**src/rtl/pmci_spi_bridge_pkg.sv**
```systemverilog
// pmci_spi_bridge_pkg
//   Shared definitions for the PMCI SPI CSR bridge: register offsets inside
//   the PMCI window, SPI_CSR bit positions and the Avalon-MM master FSM states.
package pmci_spi_bridge_pkg;

   // Register byte offsets within the PMCI window
   localparam logic [15:0] SPI_CSR_OFS   = 16'h0400;
   localparam logic [15:0] SPI_AR_OFS    = 16'h0404;
   localparam logic [15:0] SPI_RD_DR_OFS = 16'h0408;
   localparam logic [15:0] SPI_WR_DR_OFS = 16'h040C;

   // SPI_CSR bit positions
   localparam int CSR_WR_REQ = 0;
   localparam int CSR_RD_REQ = 1;
   localparam int CSR_BUSY   = 2;
   localparam int CSR_ERR    = 3;
   localparam int CSR_DONE   = 4;

   // Avalon-MM master states
   typedef enum logic [1:0] {
      ST_IDLE    = 2'd0,
      ST_WR      = 2'd1,
      ST_RD_CMD  = 2'd2,
      ST_RD_WAIT = 2'd3
   } spi_state_e;

endpackage

```
**src/rtl/pmci_spi_av_master.sv**
```systemverilog
// pmci_spi_av_master
//   Runs one Avalon-MM read or write toward the PMCI SPI master per start
//   request, with a per-transaction cycle limit.
// Ports:
//   clk, reset            clock, synchronous active-high reset
//   i_start_wr/i_start_rd one-cycle start requests (write has priority)
//   i_addr, i_wdata       address / write data captured at start
//   o_spi_*, i_spi_*      Avalon-MM master interface
//   o_busy                registered, high whenever the FSM is not idle
//   o_wr_done, o_rd_done  completion pulses (combinational, this cycle)
//   o_timeout             abort pulse: limit reached without completion
module pmci_spi_av_master
   import pmci_spi_bridge_pkg::*;
#(
   parameter int SPI_AW  = 16,
   parameter int TIMEOUT = 1024
) (
   input  logic              clk,
   input  logic              reset,
   input  logic              i_start_wr,
   input  logic              i_start_rd,
   input  logic [SPI_AW-1:0] i_addr,
   input  logic [31:0]       i_wdata,
   output logic [SPI_AW-1:0] o_spi_address,
   output logic              o_spi_write,
   output logic              o_spi_read,
   output logic [31:0]       o_spi_writedata,
   input  logic              i_spi_waitrequest,
   input  logic              i_spi_readdatavalid,
   output logic              o_busy,
   output logic              o_wr_done,
   output logic              o_rd_done,
   output logic              o_timeout
);

   localparam int              CW           = $clog2(TIMEOUT) + 1;
   localparam logic [CW-1:0]   LP_CNT_LAST  = CW'(TIMEOUT - 1);
   localparam logic [CW-1:0]   LP_CNT_ONE   = {{(CW-1){1'b0}}, 1'b1};

   spi_state_e        r_state;
   logic [CW-1:0]     r_cnt;
   logic [SPI_AW-1:0] r_spi_address;
   logic              r_spi_write;
   logic              r_spi_read;
   logic [31:0]       r_spi_writedata;
   logic              r_busy;

   logic w_wr_done;
   logic w_rd_done;
   logic w_timeout;

   // Completion beats a timeout landing on the same cycle
   assign w_wr_done = (r_state == ST_WR) && !i_spi_waitrequest;
   assign w_rd_done = (r_state == ST_RD_WAIT) && i_spi_readdatavalid;
   assign w_timeout = (r_state != ST_IDLE) && (r_cnt == LP_CNT_LAST)
                      && !w_wr_done && !w_rd_done;

   // Transaction FSM, timeout counter and registered Avalon-MM drive
   always_ff @(posedge clk) begin
      if (reset) begin
         r_state         <= ST_IDLE;
         r_cnt           <= '0;
         r_spi_address   <= '0;
         r_spi_write     <= 1'b0;
         r_spi_read      <= 1'b0;
         r_spi_writedata <= 32'h0;
         r_busy          <= 1'b0;
      end else begin
         case (r_state)
            ST_IDLE: begin
               if (i_start_wr) begin
                  r_state         <= ST_WR;
                  r_cnt           <= '0;
                  r_spi_address   <= i_addr;
                  r_spi_writedata <= i_wdata;
                  r_spi_write     <= 1'b1;
                  r_busy          <= 1'b1;
               end else if (i_start_rd) begin
                  r_state       <= ST_RD_CMD;
                  r_cnt         <= '0;
                  r_spi_address <= i_addr;
                  r_spi_read    <= 1'b1;
                  r_busy        <= 1'b1;
               end
            end
            ST_WR: begin
               if (w_wr_done || w_timeout) begin
                  r_state     <= ST_IDLE;
                  r_spi_write <= 1'b0;
                  r_busy      <= 1'b0;
               end else begin
                  r_cnt <= r_cnt + LP_CNT_ONE;
               end
            end
            ST_RD_CMD: begin
               // The command is accepted on the first non-stalled cycle
               if (w_timeout) begin
                  r_state    <= ST_IDLE;
                  r_spi_read <= 1'b0;
                  r_busy     <= 1'b0;
               end else if (!i_spi_waitrequest) begin
                  r_state    <= ST_RD_WAIT;
                  r_spi_read <= 1'b0;
                  r_cnt      <= r_cnt + LP_CNT_ONE;
               end else begin
                  r_cnt <= r_cnt + LP_CNT_ONE;
               end
            end
            ST_RD_WAIT: begin
               if (w_rd_done || w_timeout) begin
                  r_state <= ST_IDLE;
                  r_busy  <= 1'b0;
               end else begin
                  r_cnt <= r_cnt + LP_CNT_ONE;
               end
            end
            default: begin
               r_state     <= ST_IDLE;
               r_spi_write <= 1'b0;
               r_spi_read  <= 1'b0;
               r_busy      <= 1'b0;
            end
         endcase
      end
   end

   assign o_spi_address   = r_spi_address;
   assign o_spi_write     = r_spi_write;
   assign o_spi_read      = r_spi_read;
   assign o_spi_writedata = r_spi_writedata;
   assign o_busy          = r_busy;
   assign o_wr_done       = w_wr_done;
   assign o_rd_done       = w_rd_done;
   assign o_timeout       = w_timeout;

endmodule

```
**src/rtl/pmci_spi_csr_bridge.sv**
```systemverilog
// pmci_spi_csr_bridge
//   Host CSR slave for the PMCI SPI window (SPI_CSR, SPI_AR, SPI_RD_DR,
//   SPI_WR_DR). Host register writes launch single Avalon-MM transactions
//   through pmci_spi_av_master; this level holds the registers and read mux.
// Ports:
//   clk, reset                        clock, synchronous active-high reset
//   csr_addr/write/read/wdata         host CSR access (byte offset in window)
//   csr_rdata, csr_rvalid             read data, valid one cycle after read
//   spi_*                             Avalon-MM master toward the SPI master
//   busy                              transaction in flight
module pmci_spi_csr_bridge
   import pmci_spi_bridge_pkg::*;
#(
   parameter logic [15:0] BASE    = 16'h0400,
   parameter int          SPI_AW  = 16,
   parameter int          TIMEOUT = 1024
) (
   input  logic              clk,
   input  logic              reset,
   input  logic [15:0]       csr_addr,
   input  logic              csr_write,
   input  logic              csr_read,
   input  logic [31:0]       csr_wdata,
   output logic [31:0]       csr_rdata,
   output logic              csr_rvalid,
   output logic [SPI_AW-1:0] spi_address,
   output logic              spi_write,
   output logic              spi_read,
   output logic [31:0]       spi_writedata,
   input  logic              spi_waitrequest,
   input  logic [31:0]       spi_readdata,
   input  logic              spi_readdatavalid,
   output logic              busy
);

   // Register addresses relative to the configured base
   localparam logic [15:0] LP_CSR_A   = BASE;
   localparam logic [15:0] LP_AR_A    = BASE + (SPI_AR_OFS - SPI_CSR_OFS);
   localparam logic [15:0] LP_RD_DR_A = BASE + (SPI_RD_DR_OFS - SPI_CSR_OFS);
   localparam logic [15:0] LP_WR_DR_A = BASE + (SPI_WR_DR_OFS - SPI_CSR_OFS);

   logic [SPI_AW-1:0] r_ar;
   logic [31:0]       r_wr_dr;
   logic [31:0]       r_rd_dr;
   logic              r_err;
   logic              r_done;
   logic [31:0]       r_rdata;
   logic              r_rvalid;

   logic        w_busy;
   logic        w_wr_done;
   logic        w_rd_done;
   logic        w_timeout;
   logic        w_csr_wr;
   logic        w_start_wr;
   logic        w_start_rd;
   logic        w_req_drop;
   logic [31:0] w_rd_mux;

   // A request with both bits set launches only the write
   assign w_csr_wr   = csr_write && (csr_addr == LP_CSR_A);
   assign w_start_wr = w_csr_wr && !w_busy && csr_wdata[CSR_WR_REQ];
   assign w_start_rd = w_csr_wr && !w_busy && csr_wdata[CSR_RD_REQ]
                       && !csr_wdata[CSR_WR_REQ];
   assign w_req_drop = w_csr_wr && w_busy
                       && (csr_wdata[CSR_WR_REQ] || csr_wdata[CSR_RD_REQ]);

   pmci_spi_av_master #(
      .SPI_AW  (SPI_AW),
      .TIMEOUT (TIMEOUT)
   ) u_av_master (
      .clk                 (clk),
      .reset               (reset),
      .i_start_wr          (w_start_wr),
      .i_start_rd          (w_start_rd),
      .i_addr              (r_ar),
      .i_wdata             (r_wr_dr),
      .o_spi_address       (spi_address),
      .o_spi_write         (spi_write),
      .o_spi_read          (spi_read),
      .o_spi_writedata     (spi_writedata),
      .i_spi_waitrequest   (spi_waitrequest),
      .i_spi_readdatavalid (spi_readdatavalid),
      .o_busy              (w_busy),
      .o_wr_done           (w_wr_done),
      .o_rd_done           (w_rd_done),
      .o_timeout           (w_timeout)
   );

   // Host read mux; unmapped offsets read as zero
   always_comb begin
      w_rd_mux = 32'h0;
      case (csr_addr)
         LP_CSR_A: begin
            w_rd_mux[CSR_BUSY] = w_busy;
            w_rd_mux[CSR_ERR]  = r_err;
            w_rd_mux[CSR_DONE] = r_done;
         end
         LP_AR_A:    w_rd_mux[SPI_AW-1:0] = r_ar;
         LP_RD_DR_A: w_rd_mux = r_rd_dr;
         LP_WR_DR_A: w_rd_mux = r_wr_dr;
         default:    w_rd_mux = 32'h0;
      endcase
   end

   // Register file, sticky status bits and registered read port
   always_ff @(posedge clk) begin
      if (reset) begin
         r_ar     <= '0;
         r_wr_dr  <= 32'h0;
         r_rd_dr  <= 32'h0;
         r_err    <= 1'b0;
         r_done   <= 1'b0;
         r_rdata  <= 32'h0;
         r_rvalid <= 1'b0;
      end else begin
         // Address and write data are frozen while a transaction runs
         if (csr_write && !w_busy && (csr_addr == LP_AR_A)) begin
            r_ar <= csr_wdata[SPI_AW-1:0];
         end
         if (csr_write && !w_busy && (csr_addr == LP_WR_DR_A)) begin
            r_wr_dr <= csr_wdata;
         end
         if (w_rd_done) begin
            r_rd_dr <= spi_readdata;
         end
         // Hardware set wins over a host write-1-to-clear
         if (w_timeout || w_req_drop) begin
            r_err <= 1'b1;
         end else if (w_csr_wr && csr_wdata[CSR_ERR]) begin
            r_err <= 1'b0;
         end
         if (w_wr_done || w_rd_done) begin
            r_done <= 1'b1;
         end else if (w_start_wr || w_start_rd || (w_csr_wr && csr_wdata[CSR_DONE])) begin
            r_done <= 1'b0;
         end
         r_rvalid <= csr_read;
         r_rdata  <= csr_read ? w_rd_mux : 32'h0;
      end
   end

   assign csr_rdata  = r_rdata;
   assign csr_rvalid = r_rvalid;
   assign busy       = w_busy;

endmodule

```
**config.mk**
```make
export PLATFORM = asap7
export DESIGN_NAME = pmci_spi_csr_bridge
export DESIGN_NICKNAME = d
export VERILOG_FILES = /design/src/rtl/pmci_spi_bridge_pkg.sv /design/src/rtl/pmci_spi_av_master.sv /design/src/rtl/pmci_spi_csr_bridge.sv
export SDC_FILE = /design/constraint.sdc
export NUM_CORES = 1
export LEC_CHECK = 0
export BUFFER_PORTS_ARGS = -buffer_cell BUFx4_ASAP7_75t_R
export CAP_MARGIN = 20
export CORE_MARGIN = 1.2
export CORE_UTILIZATION = 50
export CORNER = WC
export CTS_CLUSTER_DIAMETER = 15
export CTS_CLUSTER_SIZE = 16
export DETAILED_ROUTE_END_ITERATION = 12
export PLACE_DENSITY_LB_ADDON = 0.08
export SLEW_MARGIN = 40
export SYNTH_ARGS = -nofsm -noshare
export SYNTH_HDL_FRONTEND = slang
export SYNTH_SLANG_ARGS = --single-unit
```
**constraint.sdc**
```tcl
# times in ps, capacitances in fF
create_clock -name clk -period 620 [get_ports clk]
set_input_delay 62 -clock clk [delete_from_list [all_inputs] [get_ports clk]]
set_output_delay 62 -clock clk [all_outputs]
set_load 1 [all_outputs]
```
== Yosys cells after proc, flatten, opt, wreduce, memory -nomap -nowiden ==
Cells that the tools add are included.

* Register bits after elaboration: 179
* Logic and storage cells: 114

* Add/sub/neg operators: 1
* Equal/unequal tests: 19
* Multiplexer cells: 35
* Bitwise operators: 1
* Reduce and logical (&&, ||, !) cells: 44

{| class="wikitable"
|+ Operators by type and width
! operator !! number
|-
| equality test 16 x 11 -> 1 bit, second input constant || 4
|-
| 2-to-1 mux 11 bit || 5
|-
| case mux 11 bit (4 select lines) || 1
|-
| case mux 11 bit (3 select lines) || 1
|-
| 2-to-1 mux 16 bit || 2
|-
| case mux 16 bit (2 select lines) || 1
|-
| logical AND 1 bit || 17
|-
| inequality test 2 bit, second input constant || 8
|-
| AND reduction 4 bit || 4
|-
| 2-to-1 mux 1 bit || 13
|-
| 2-to-1 mux 2 bit || 6
|-
| case mux 3 bit (4 select lines) || 1
|-
| nonzero test 2 bit || 6
|-
| adder 11 x 1 -> 11 bit, second input constant || 1
|-
| equality test 11 x 10 -> 1 bit, second input constant || 1
|-
| case mux 2 bit (4 select lines) || 1
|-
| logical OR 1 bit || 7
|-
| case mux 2 bit (3 select lines) || 1
|-
| logical NOT 1 bit || 5
|-
| equality test 2 bit, second input constant || 2
|-
| case mux 1 bit (2 select lines) || 2
|-
| case mux 1 bit (4 select lines) || 1
|-
| AND reduction 2 bit || 2
|-
| inequality test 3 x 2 -> 1 bit, second input constant || 1
|-
| other kinds (7) || 7
|}

== Depth between registers and ports, before layout ==
Gate-level depths: netlist of run 1.

* Depth in word-level cells: 9
* Depth in mapped cells: 9

== Hierarchy ==
Synthesis of run 1 repeated with hierarchy kept, for this count alone.

* Cell total of the unflattened synthesis: 1074
* Area, all modules: 131.074 um2

{| class="wikitable"
|+ Modules (own cells, without submodules)
! module !! instances !! cells an instance !! area each (um2)
|-
| pmci_spi_csr_bridge || 1 || 685 || 84.841
|-
| pmci_spi_av_master || 1 || 389 || 46.233
|}

== Worst setup path after synthesis of run 1 ==
No wires, ideal clock.

* Path type: register -> register
* Start: register u_av_master.r_cnt[0]
* End: register u_av_master.r_cnt[10]
* Library setup time: 27.6 ps
* Arrival: 473.5 ps
* Path slack: 118.9 ps
* Cell stages (with the launch flop): 10
* Buffers on the path: 3
* Cell sequence: DFFHQNx1 OR3x1 OR4x1 BUFx2 AOI211x1 AO21x1 BUFx2 OR3x1 OA211x2 BUFx2

* Longest elaborated chain between the ends: 7
* Elaborated cells between the ends (all ways): 15
* Classes of those cells: add/sub: 1; eq/ne: 4; mux: 4; reduce/logical: 6

{| class="wikitable"
|+ Ends and longest elaborated chain
! item !! line !! source
|-
| from (decl) || pmci_spi_av_master.sv:41 || <nowiki>logic [CW-1:0] r_cnt;</nowiki>
|-
| from (signal assigned) || pmci_spi_av_master.sv:92 || <nowiki>r_cnt <= r_cnt + LP_CNT_ONE;</nowiki>
|-
| from (signal assigned) || pmci_spi_av_master.sv:104 || <nowiki>r_cnt <= r_cnt + LP_CNT_ONE;</nowiki>
|-
| from (signal assigned) || pmci_spi_av_master.sv:106 || <nowiki>r_cnt <= r_cnt + LP_CNT_ONE;</nowiki>
|-
| parallel branches: the longest is 7 deep, another holds adder 11 x 1 -> 11 bit || -- ||
|}

Parallel ways; which one is timed is not known. The select of a mux whose other input is x is not followed.
A chain may end at the register's enable or synchronous reset.

== Worst setup path in the final report of run 1 ==
Ends and elaborated chain as after synthesis.

==> results of run 1 <==
sequential cells by signal, indices dropped and copies added, names as in the netlist:
register,count
csr_rdata,32
csr_rvalid,1
r_ar,16
r_done,1
r_err,1
r_rd_dr,32
r_wr_dr,32
u_av_master.o_busy,1
u_av_master.o_spi_address,16
u_av_master.o_spi_read,1
u_av_master.o_spi_write,1
u_av_master.o_spi_writedata,32
u_av_master.r_cnt,11
u_av_master.r_state,2
worst paths after layout:
| kind | start | endpoint | slack, ps | cells after the start |
|---|---|---|---|---|
| worst min-delay path | csr_wdata[0] | r_wr_dr[0] | 8 | 2 |
| worst min register to register | u_av_master.o_spi_write | u_av_master.o_spi_write | 103 | 2 |
| worst max-delay path | u_av_master.r_cnt[0] | u_av_master.r_cnt[10] | 103 | 6 |
| worst max register to register | u_av_master.r_cnt[0] | u_av_master.r_cnt[10] | 103 | 6 |
final cells by class:
type                       count  area, sq um  area share [%]
sequential                   179        52.20           37.10
multi-input combinational    473        48.26           34.30
timing repair buffer         252        25.03           17.79
inverter                     137        6.065           4.311
clock buffer                  19        3.878           2.756
tap                          114        3.324           2.363
clock inverter                12        1.939           1.378
layout by cell type, fill, tap and decap left out, types with 5 or more instances in the layout:
cell,synthesis,layout
OR3x1_ASAP7_75t_R,16,16
DFFHQNx1_ASAP7_75t_R,179,179
BUFx10_ASAP7_75t_R,0,16
OA21x2_ASAP7_75t_R,22,22
BUFx2_ASAP7_75t_R,145,71
INVx1_ASAP7_75t_R,137,135
OR5x1_ASAP7_75t_R,5,5
AND2x2_ASAP7_75t_R,9,9
AOI21x1_ASAP7_75t_R,7,7
AO21x1_ASAP7_75t_R,14,14
INVx3_ASAP7_75t_R,0,7
NAND2x1_ASAP7_75t_R,164,164
OR4x1_ASAP7_75t_R,11,11
AO32x1_ASAP7_75t_R,8,8
NOR2x1_ASAP7_75t_R,37,37
OA211x2_ASAP7_75t_R,161,161
BUFx4_ASAP7_75t_R,0,170
repair_timing:
item / CTS / global route
hold buffers: 65 / 3
endpoints found under the setup margin: 0 / 0
hold endpoints to repair: 76 / 5
logic make-up (layout without fill, tap and decap cells):
kind of cell / count (synthesis) / after routing
buffers and inverters: 348 / 420
AND/OR/NAND/NOR: 249 / 249
AO/OA/AOI/OAI: 224 / 224
flip-flops: 179 / 179
power by group:
| part | switching (mW) | total [mW] | internal (mW) |
|---|---|---|---|
| sequential | 0.00349 | 0.277 | 0.273 |
| clock | 0.106 | 0.218 | 0.112 |
| combinational | 0.0262 | 0.0599 | 0.0321 |
| total | 0.136 | 0.555 | 0.417 |
critical path: cells and delay by family (launching register included):
kind	cells	cell delay (ps)
flip-flops	1	112
AND/OR/NAND/NOR	3	215
AO/OA/AOI/OAI	3	171
metal layers:
metal / vias to the layer above / track usage, % / share of wire [%]
M1: 3260 / - / -
M2: 4251 / 20.45 / 42
M3: 378 / 16.38 / 45
M4: 93 / 3.015 / 7.9
M5: 0 / 3.221 / 4.5
M6: 0 / 0 / 0
M7: - / 0 / 0
==> run summary, run 1 <==
The flow ran to the end, and the final reports show no timing, DRC or antenna violations. Final worst clock skew: 9.546 ps. After detailed routing, the average wire length per cell comes to 1.994 um. The number of buffers inserted during clock tree synthesis was 17; the synthesized-area fraction occupied by xor and xnor cells was 0%. In this run the horizontal extent of the chip is 18.12 um. Once layout is complete, the cells apart from fillers number 1186.

For the final design utilization, the log shows 58.38%. Sorting the synthesized cells by area gives the leading types as DFFHQNx1_ASAP7_75t_R, OA211x2_ASAP7_75t_R, NAND2x1_ASAP7_75t_R. At the end of routability-driven placement, the weighted congestion stood at 0.5202. The cell area after technology mapping is 123.6 sq um.

At the end of the flow, the number of nets in the layout was 1146. For this block, the via count after detailed routing is 7982. For this run, the slowest stage of the critical path takes 112 ps. The analysis attributes to cell leakage a power of 2135 nW.

Wire segments on M4 add up to 188 um in the final route. The tools report the final total power as 0.5548 mW. The clock latency reported for the late side of the worst-skew pair is 126 ps.

By area, the combinational part of the netlist is dominated by compound AO/OA/AOI/OAI gates. After detailed routing, the number of vias per cell comes to 6.730. Counting tap cells, the placed design contains a total of 1083 instances.

Slack of the critical path: 102.9 ps. Summed over all layers, the global routing overflow is 0. The run gives 2 as the number of buffers on the longest clock path. HPWL reported at the end of detailed placement: 1613 um.

The setup fix buffers added after clock tree synthesis is 0. The transition time at the pin with the least slew margin is 176.1 ps. The post-detailed-routing wire length was 2365 um. The number of placement rows was 57; the number of flip-flops and latches in the synthesized netlist was 179.

The number of global-route vias before repair is 7559, and the sequential area share after synthesis is 42.23%. The tools report the remaining routing DRC violations as 0. Timing analysis after detailed placement gives a worst setup slack of 73.14 ps. STA classifies the critical path startpoint as a register. The worst setup path is captured at a register.

Port buffering added 169 buffers. Setup violations remaining at the end of the flow were counted as 0. The number of fill cells in the layout was 1287; the die span in y was 18.12 um. The cell repeated most along the worst path is OR3x1_ASAP7_75t_R. In this run the clock root is driven by a BUFx4_ASAP7_75t_R. The dominant synthesized flop cell is DFFHQNx1_ASAP7_75t_R. The first routing iteration left 199 violations.

The first TritonRoute pass finished after 4 iterations. The floorplan step defined a die boundary enclosing 328.4 sq um. Walking the worst path, the cells encountered are OR3x1 > OR4x1 > AO211x2 > AOI21x1 > OR3x1 > OA211x2. The count of pins on the block boundary was 170. The biggest area contributor in the post-synthesis netlist is DFFHQNx1_ASAP7_75t_R. VDD sags by at most 1.962 mV. The dominant cell by count in the synthesized netlist was DFFHQNx1_ASAP7_75t_R.

The number of antenna diodes in the final layout is 0. Post-cts sizing count: 0. The critical path arrival was 627 ps. The final clock period utilization by the worst path works out to 83.41%. The tool flagged a number of max-cap violations equal to 0.

The first global-routing pass estimated 3696 um of wire. STA puts the critical path data required time at 730 ps. The clock drives 179 sinks.

Adding up every negative setup slack in the final design gives 0 ps. The region available for standard cell placement spans 241.0 sq um. Clock-pin slew on the worst setup and hold paths: 27 ps. Summed over all nets, wire length on M3 after detailed routing comes to 1072 um. Summing the areas of all and, or, nand and nor instances in the mapped netlist gives 17.95% of the synthesized area. The number of instances in the synthesized netlist was 1000; the share of synthesized flip-flops with an asynchronous set or reset was 0%.

The min-delay analysis places its worst path in the category in2reg. The layout-stage area growth over the synthesis result is 13.82%, and the H-tree depth reported by CTS is 4. The compound-gate portion of the synthesized area is 21.09%, and the fmax is 1934 MHz. The post-layout instance area was 140.7 sq um; the instance area after placement was 128.8 sq um. For the number of max-slew violations in the final report, the log shows 0. The areal power density over the cells is 3943 nW/um^2, and the post-route worst hold slack is 8.005 ps. Of all nets on the critical path, the largest fanout is 11.

Largest net degree at the start of global routing: 70. The slowest stage of the critical path is the DFFHQNx1_ASAP7_75t_R cell. Once the floorplan was initialized, standard cells occupied 51.29% of the core. The mean instance size in the synthesized netlist was 0.1236 sq um; the total global-route track usage was 8.750%. The post-synthesis adder-cell area fraction was 0%.

The commonest cells after synthesis are DFFHQNx1_ASAP7_75t_R, NAND2x1_ASAP7_75t_R, OA211x2_ASAP7_75t_R. For the post-synthesis net count, the log shows 1086. Setup repair after global routing left no endpoint under its margin. In the final layout, the share of cells above drive strength 1 is 45.24%. The number of warnings reported in the yosys synthesis log is 1.

In this run, distinct cell masters in the synthesized netlist total 29. Number of antenna-violating nets in the routed design: 0. Post-route minimum period: 517.1 ps.

In this run the tightest slew margin relative to its limit is 44.96%. The share of Yosys cell area claimed by the top area cell type came out at 42.23%. The M2 wire length came out at 997 um. The worst setup path is of the reg2reg kind. TritonCTS built the clock tree. The number of hold-slack violations in the final timing report was 0.
Note: power is estimated with default switching activity, not from simulation.
==> inputs of run 2 (changes only) <==
Clock period 620 ps to 490 ps, I/O delays scaled along.
==> run 2 against run 1 <==
Effect of this change:
- clock power is 45% higher
- combinational power increased by 37%
- register-to-register slack lost 48 ps
- sequential share of layout area is 0.59 points lower
- count of clock-buffer cells in the layout up 3
- power rose by 35%
- routed wire length decreased by 0.68%
- sequential power increased by 26%
- highest routed layer unchanged
==> run summary, run 2 (synthesis gave the netlist of run 1 again) <==
The flow ran to the end, and the final reports show no timing, DRC or antenna violations. The M2 wire length came out at 981 um. The first routing iteration left 186 violations.

Clock-pin slew was measured on the worst setup and hold paths at 26 ps. The tree built by TritonCTS fans out to 179 sinks. The logs give 8102 for the via total after detailed routing and 55 ps for the slack of the worst reg-to-reg path.

After clock tree synthesis, the flow added hold-fix buffers numbering 70. STA classifies the critical path startpoint as a register. The floorplan step defined a core boundary enclosing 241.0 sq um. The number of max-slew violations in the final report came out at 0. The run gives 170 as the count of pins on the block boundary.

The die is 18.12 um tall. The delay contributed by the slowest stage of the critical path came out at 83 ps. The number of instances in the placed design is 1114.

The logs give 4 for the iteration count of the initial detailed-routing pass and 67 for the largest net degree at the start of global routing. Global routing used 8.645% of the available tracks. The floorplan has 57 rows. Clock tree synthesis inserted a total of 17 buffers.

The run gives 586 ps as the worst endpoint required time. The path with the worst hold slack has its endpoint at r_done. Number of buffers inserted by port buffering: 169. TritonCTS built the clock tree. The number of buffers on the longest clock path is 2.

Excluding fillers, the count of instances in the completed layout stands at 1216. Detailed placement finished with a half-perimeter wire length of 1670 um. For the fmax, the log shows 2299 MHz.

In this run the worst path has a maximum fanout of 4. Leaving out fill and tap cells, the most frequent cell in the layout is DFFHQNx1_ASAP7_75t_R. The M3 wire length came out at 1061 um. The clock arrives with 10.15 ps of skew. The number of global-route vias before repair was 7524.

The tree is rooted in a BUFx4_ASAP7_75t_R. In the layout the commonest cells are DFFHQNx1_ASAP7_75t_R, BUFx4_ASAP7_75t_R, NAND2x1_ASAP7_75t_R. The capture point of the worst reg-to-reg path was u_av_master.r_state[1]. The fraction of layout instances using a drive strength above 1 is 46.73%, and the transition time at the pin with the least slew margin is 181.7 ps.

The type of the tightest min-delay check was in2reg. Summed over all layers, the global routing overflow is 0. The routed wirelength normalized by instance count came out at 1.932 um. Traced cell by cell, the critical path runs through OR3x1 > OR4x1 > AO211x2 > AO21x1 > OR4x1 > AOI21x1. The first global-routing pass estimated 3672 um of wire.

The floorplan step set the die width to 18.12 um. The starting density of the core is 51.29%. Setup repair after global routing left no endpoint under its margin.

The post-cts sizing count came out at 0. Post-CTS timing repair inserted 0 buffers for setup. The tool flagged a number of max-cap violations equal to 0. The startpoint of the worst register-to-register path was u_av_master.r_cnt[2]. Measured in cells, the most critical reg-to-reg path has a length of 6. The via count normalized by instance count came out at 6.663. Wires add up to 2349 um. The final net count came out at 1177.

The run gives 0 as the number of hold-slack violations in the final timing report. The run gives 0 as the number of antenna-violating nets in the routed design. The worst path uses 88.77% of the clock period. The final design utilization was 59.33%.

The logs give 0 for the remaining routing DRC violations and 43.22% for the worst slew margin relative to its limit. Routability-driven placement finished with a final weighted congestion of 0.5316. Subtracting the final worst setup slack from the clock period gives 435.0 ps.

The tools report the leakage power total as 2193 nW. The routed length on M4 is 217 um. The startpoint identified for the worst hold timing path is spi_waitrequest. By instance count, the cell type seen most on the critical path is OR4x1_ASAP7_75t_R. The number of fill cells in the layout was 1293. Across the VDD grid, the largest voltage drop is 2.791 mV.

STA classifies the critical path endpoint as a register. The worst-path cell with the longest stage delay is DFFHQNx1_ASAP7_75t_R. The number of failing setup endpoints in the final timing report is 0, and the post-route setup TNS is 0 ps. Source of the critical timing path: u_av_master.r_cnt[2].

0 antenna diodes ended up in the layout. Class of the most critical setup path: reg2reg. The later pin in the worst-skew pair is clocked with a latency of 125 ps.

The layout-stage area growth over the synthesis result is 15.68%, and the areal power density over the cells is 5225 nW/um^2. The die area was 328.4 sq um. The H-tree was split into 4 levels. The number of instances on the worst hold path works out to 4. STA puts the critical path data arrival time at 531 ps.
## run 2: routing by layer
layer | vias up | track usage [%] | part of all wire [%]
M7 | - | 0 | 0
M6 | 0 | 0 | 0
M5 | 0 | 2.688 | 3.8
M4 | 98 | 3.075 | 9.2
M3 | 398 | 16.26 | 45
M2 | 4285 | 20.48 | 42
M1 | 3321 | - | -
## run 2: how the worst max path moves through the flow
| stage | to |
|---|---|
| final | u_av_master.r_state[1] |
| after global routing | u_av_master.r_cnt[5] |
| after CTS | u_av_master.r_cnt[5] |
| after detailed placement | r_wr_dr[11] |
| after global placement | r_wr_dr[16] |
| after floorplan | u_av_master.r_cnt[10] |
## run 2: worst max-delay path: cells and delay by family (launching register included)
| family | cells | cell delay (ps) |
|---|---|---|
| and+or+nand+nor | 3 | 205 |
| AOI/OAI and AO/OA | 3 | 117 |
| DFF | 1 | 83 |
## run 2: cell type report
class | instances | area, sq um | area share, %
inverters | 137 | 6.065 | 4.242
well taps | 114 | 3.324 | 2.325
clock buffers | 22 | 5.088 | 3.559
multi-input cells | 473 | 48.26 | 33.75
flip-flops and latches | 179 | 52.20 | 36.50
clock inverters | 8 | 1.443 | 1.009
repair buffers | 283 | 26.61 | 18.61
## run 2: per-stage QoR
| stage | instance area (sq um) | hold WS (ps) | setup slack (ps) | power [mW] |
|---|---|---|---|---|
| 2_1_floorplan | 123.6 | 59.95 | 1.225 | 0.4071 |
| 3_3_place_gp | 131.1 | 99.06 | -14.69 | 0.4351 |
| 3_5_place_dp | 131.1 | 98.13 | -14.69 | 0.4347 |
| 4_1_cts | 142.7 | 4.643 | 55.20 | 0.7508 |
| 5_1_grt | 143.0 | 1.586 | 38.71 | 0.7651 |
| 6_report | 143.0 | 8.434 | 55.04 | 0.7471 |
## run 2: where the power goes
part	switching [mW]	total (mW)	internal, mW
sequential	0.00190	0.348	0.346
combinational	0.0364	0.0821	0.0442
clock	0.134	0.317	0.183
==> inputs of run 3 (changes only) <==
Settings changed: MAX_ROUTING_LAYER set to M5.
==> run 3 against run 2 <==
Effect of this change:
- power up 1.9%
- clock power up 4%
- setup slack worse by 1.9 ps
- worst hold slack worse by 1.3 ps
- global-route usage up 2.5 points
- register-to-register slack worse by 2 ps
- largest power group unchanged
==> run summary, run 3 (synthesis gave the netlist of run 1 again) <==
The final total power is 0.7610 mW. Starting density of the core: 51.29%. The later pin in the worst-skew pair is clocked with a latency of 125 ps. Setup violations remaining at the end of the flow were counted as 0.

In this design, the stage delay of the slowest critical-path cell is 84 ps. The HPWL reported at the end of detailed placement came out at 1661 um. The run gives 179 as the number of clock sinks. The worst hold path was traced through 4 stages. Dividing the detail-routed via count by the number of cells gives 6.535.

The library cell used most frequently in the layout, excluding fill and tap cells, is DFFHQNx1_ASAP7_75t_R. TritonCTS built the clock tree. Cells with a size suffix above 1 make up 46.73% of the layout. Setup repair after global routing left no endpoint under its margin. STA classifies the critical path startpoint as a register. The number of buffers inserted during clock tree synthesis was 17; the worst slew margin relative to its limit was 45.44%. The endpoint class of the critical path is a register.

In the detailed route, the total length drawn on M3 is 1046 um. The number of hold-slack violations in the final timing report is 0. The tools report the M2 wire length as 992 um. Port buffering added 169 buffers. Summing all multi-input logic gate instances after layout gives 48.26 sq um.

Counting cells, the worst reg-to-reg path comes to 7. Static timing analysis puts the maximum clock frequency at 2289 MHz. The number of max-slew violations in the final report is 0, and the max-cap check violation count is 0.

The iteration count of the initial detailed-routing pass came out at 4. The post-route minimum period works out to 436.9 ps. For the number of instances in the placed design, the log shows 1113.

For the via total after detailed routing, the log shows 7947. The run gives 67 as the largest net degree at the start of global routing. After clock tree synthesis, the clock-pin slew on the worst setup and hold paths is 26 ps. Final clock period utilization by the worst path: 89.16%. The die span in y works out to 18.12 um.

The worst-path cell with the longest stage delay was DFFHQNx1_ASAP7_75t_R. 0 antenna diodes ended up in the layout. The routed length on M4 is 187 um.

In this run the critical register-to-register path is launched from u_av_master.r_cnt[2]. The tools report the die area as 328.4 sq um. The H-tree was split into 4 levels. After floorplanning, the core was divided into 57 placement rows.

The tools report the worst endpoint required time as 592 ps. The run finished with clean final reports. After the flow finishes, the layout carries non-filler instances totaling 1216. After detailed routing, the number of remaining DRC violations is 0. The count of pins on the block boundary is 170. The cell sitting at the root of the clock tree is a BUFx4_ASAP7_75t_R. Final net count: 1176. The critical path arrival was 539 ps. For the final database, setup skew stands at 9.136 ps. Routed wirelength normalized by instance count: 1.912 um.

The setup fix buffers added after clock tree synthesis is 0. The global-route wire length before repair came out at 3628 um. In this run the deepest clock path goes through 2 buffers.

The run gives 53 ps as the slack of the worst reg-to-reg path. Leaving out fill and tap cells, the most frequent cells in the layout are DFFHQNx1_ASAP7_75t_R, BUFx4_ASAP7_75t_R, NAND2x1_ASAP7_75t_R. The worst-path maximum fanout came out at 6. The run gives 11.16% as the total global-route track usage. The sequential cells in the finished layout cover a total of 52.20 sq um. The class of the most critical setup path is reg2reg.

The final layout contains routed wiring with a total length of 2325 um. The leakage power total came out at 2214 nW. The width of the chip was 18.12 um; the number of global-route vias before repair was 7385. For the pin with the worst max-slew slack, the measured transition is 174.6 ps. Traced cell by cell, the critical path runs through OR3x1 > OR4x1 > AO211x2 > AOI21x1 > BUFx2 > OR4x1 > AO32x1. The number of fill cells in the layout is 1285, and the number of antenna-violating nets in the routed design is 0. The area growth from synthesis to layout is 16.51%.

Routability-driven placement finished with a final weighted congestion of 0.5806. Type of the tightest min-delay check: in2reg. For this run the aggregate overflow at the end of global routing stands at 0. The capture point of the worst reg-to-reg path is u_av_master.r_cnt[5]. The areal power density over the cells is 5284 nW/um^2, and the number of violations reported at the end of detailed-routing iteration 0 is 174. The most numerous cell type found on the critical path is OR4x1_ASAP7_75t_R. In this run the standard cell core region covers 241.0 sq um.

The worst-case IR drop observed on VDD is 2.578 mV. Source of the critical timing path: u_av_master.r_cnt[2]. The tools report the worst setup path endpoint as u_av_master.r_cnt[5].
[run 3: changes by cell type in the layout (fill, tap and decap cells not counted), sizes merged]
| cell | change |
|---|---|
| CKINVDC | +2 |
| INV | -1 |
| BUF | -1 |
[run 3: stage by stage]
stage | setup WS (ps) | hold WS [ps] | area, sq um | TNS, ps | utilization [%]
2_1_floorplan | 1.225 | 59.95 | 123.6 | 0 | -
3_3_place_gp | -14.05 | 98.74 | 130.9 | -280.8 | 54.33
3_5_place_dp | -17.16 | 97.71 | 130.9 | -351.2 | 54.33
4_1_cts | 53.26 | 2.623 | 143.4 | 0 | 59.49
5_1_grt | 36.02 | 0.1155 | 144.0 | 0 | 59.76
6_report | 53.12 | 7.182 | 144.0 | 0 | 59.76
[run 3: report_power, final]
part,switching [mW],internal [mW]
Clock,0.140,0.191
Sequential,0.00194,0.346
Combinational,0.0362,0.0437
Total,0.178,0.580
[run 3: per-layer routing]
metal / GRT usage (%) / vias to the layer above / share of wire (%)
M5: 2.837 / 0 / 4.3
M6: - / 0 / 0
M3: 15.94 / 355 / 45
M4: 2.955 / 102 / 8.0
M2: 20.42 / 4170 / 43
M1: - / 3320 / -
M7: - / - / 0
[run 3: what timing repair did]
item | CTS | global route
hold buffers | 70 | 0
hold endpoints to repair | 85 | 0
resized for setup | 0 | 0
[run 3: worst min-delay path by stage]
| stage | start | slack (ps) | end |
|---|---|---|---|
| detailed placement | u_av_master.o_busy | 98 | u_av_master.o_busy |
| CTS | reset | 3 | u_av_master.o_spi_write |
| global route | spi_readdata[30] | 0.1 | r_rd_dr[30] |
| floorplan | csr_read | 60 | csr_rvalid |
| global placement | u_av_master.o_busy | 99 | u_av_master.o_busy |
| finish | csr_wdata[3] | 7 | r_err |
[run 3: worst max-delay path: cells and delay by family (launching register included)]
family / cells / cell delay (ps)
simple gates: 3 / 168
compound gates: 3 / 114
flops: 1 / 84
buf+inv: 1 / 47
[run 3: final cells by class]
cell class / count / share of cell area (%)
clock inverter: 9 / 1.458
tap: 114 / 2.308
inverter: 137 / 4.211
timing repair buffer: 282 / 18.64
multi-input combinational: 473 / 33.51
sequential: 179 / 36.24
clock buffer: 22 / 3.634
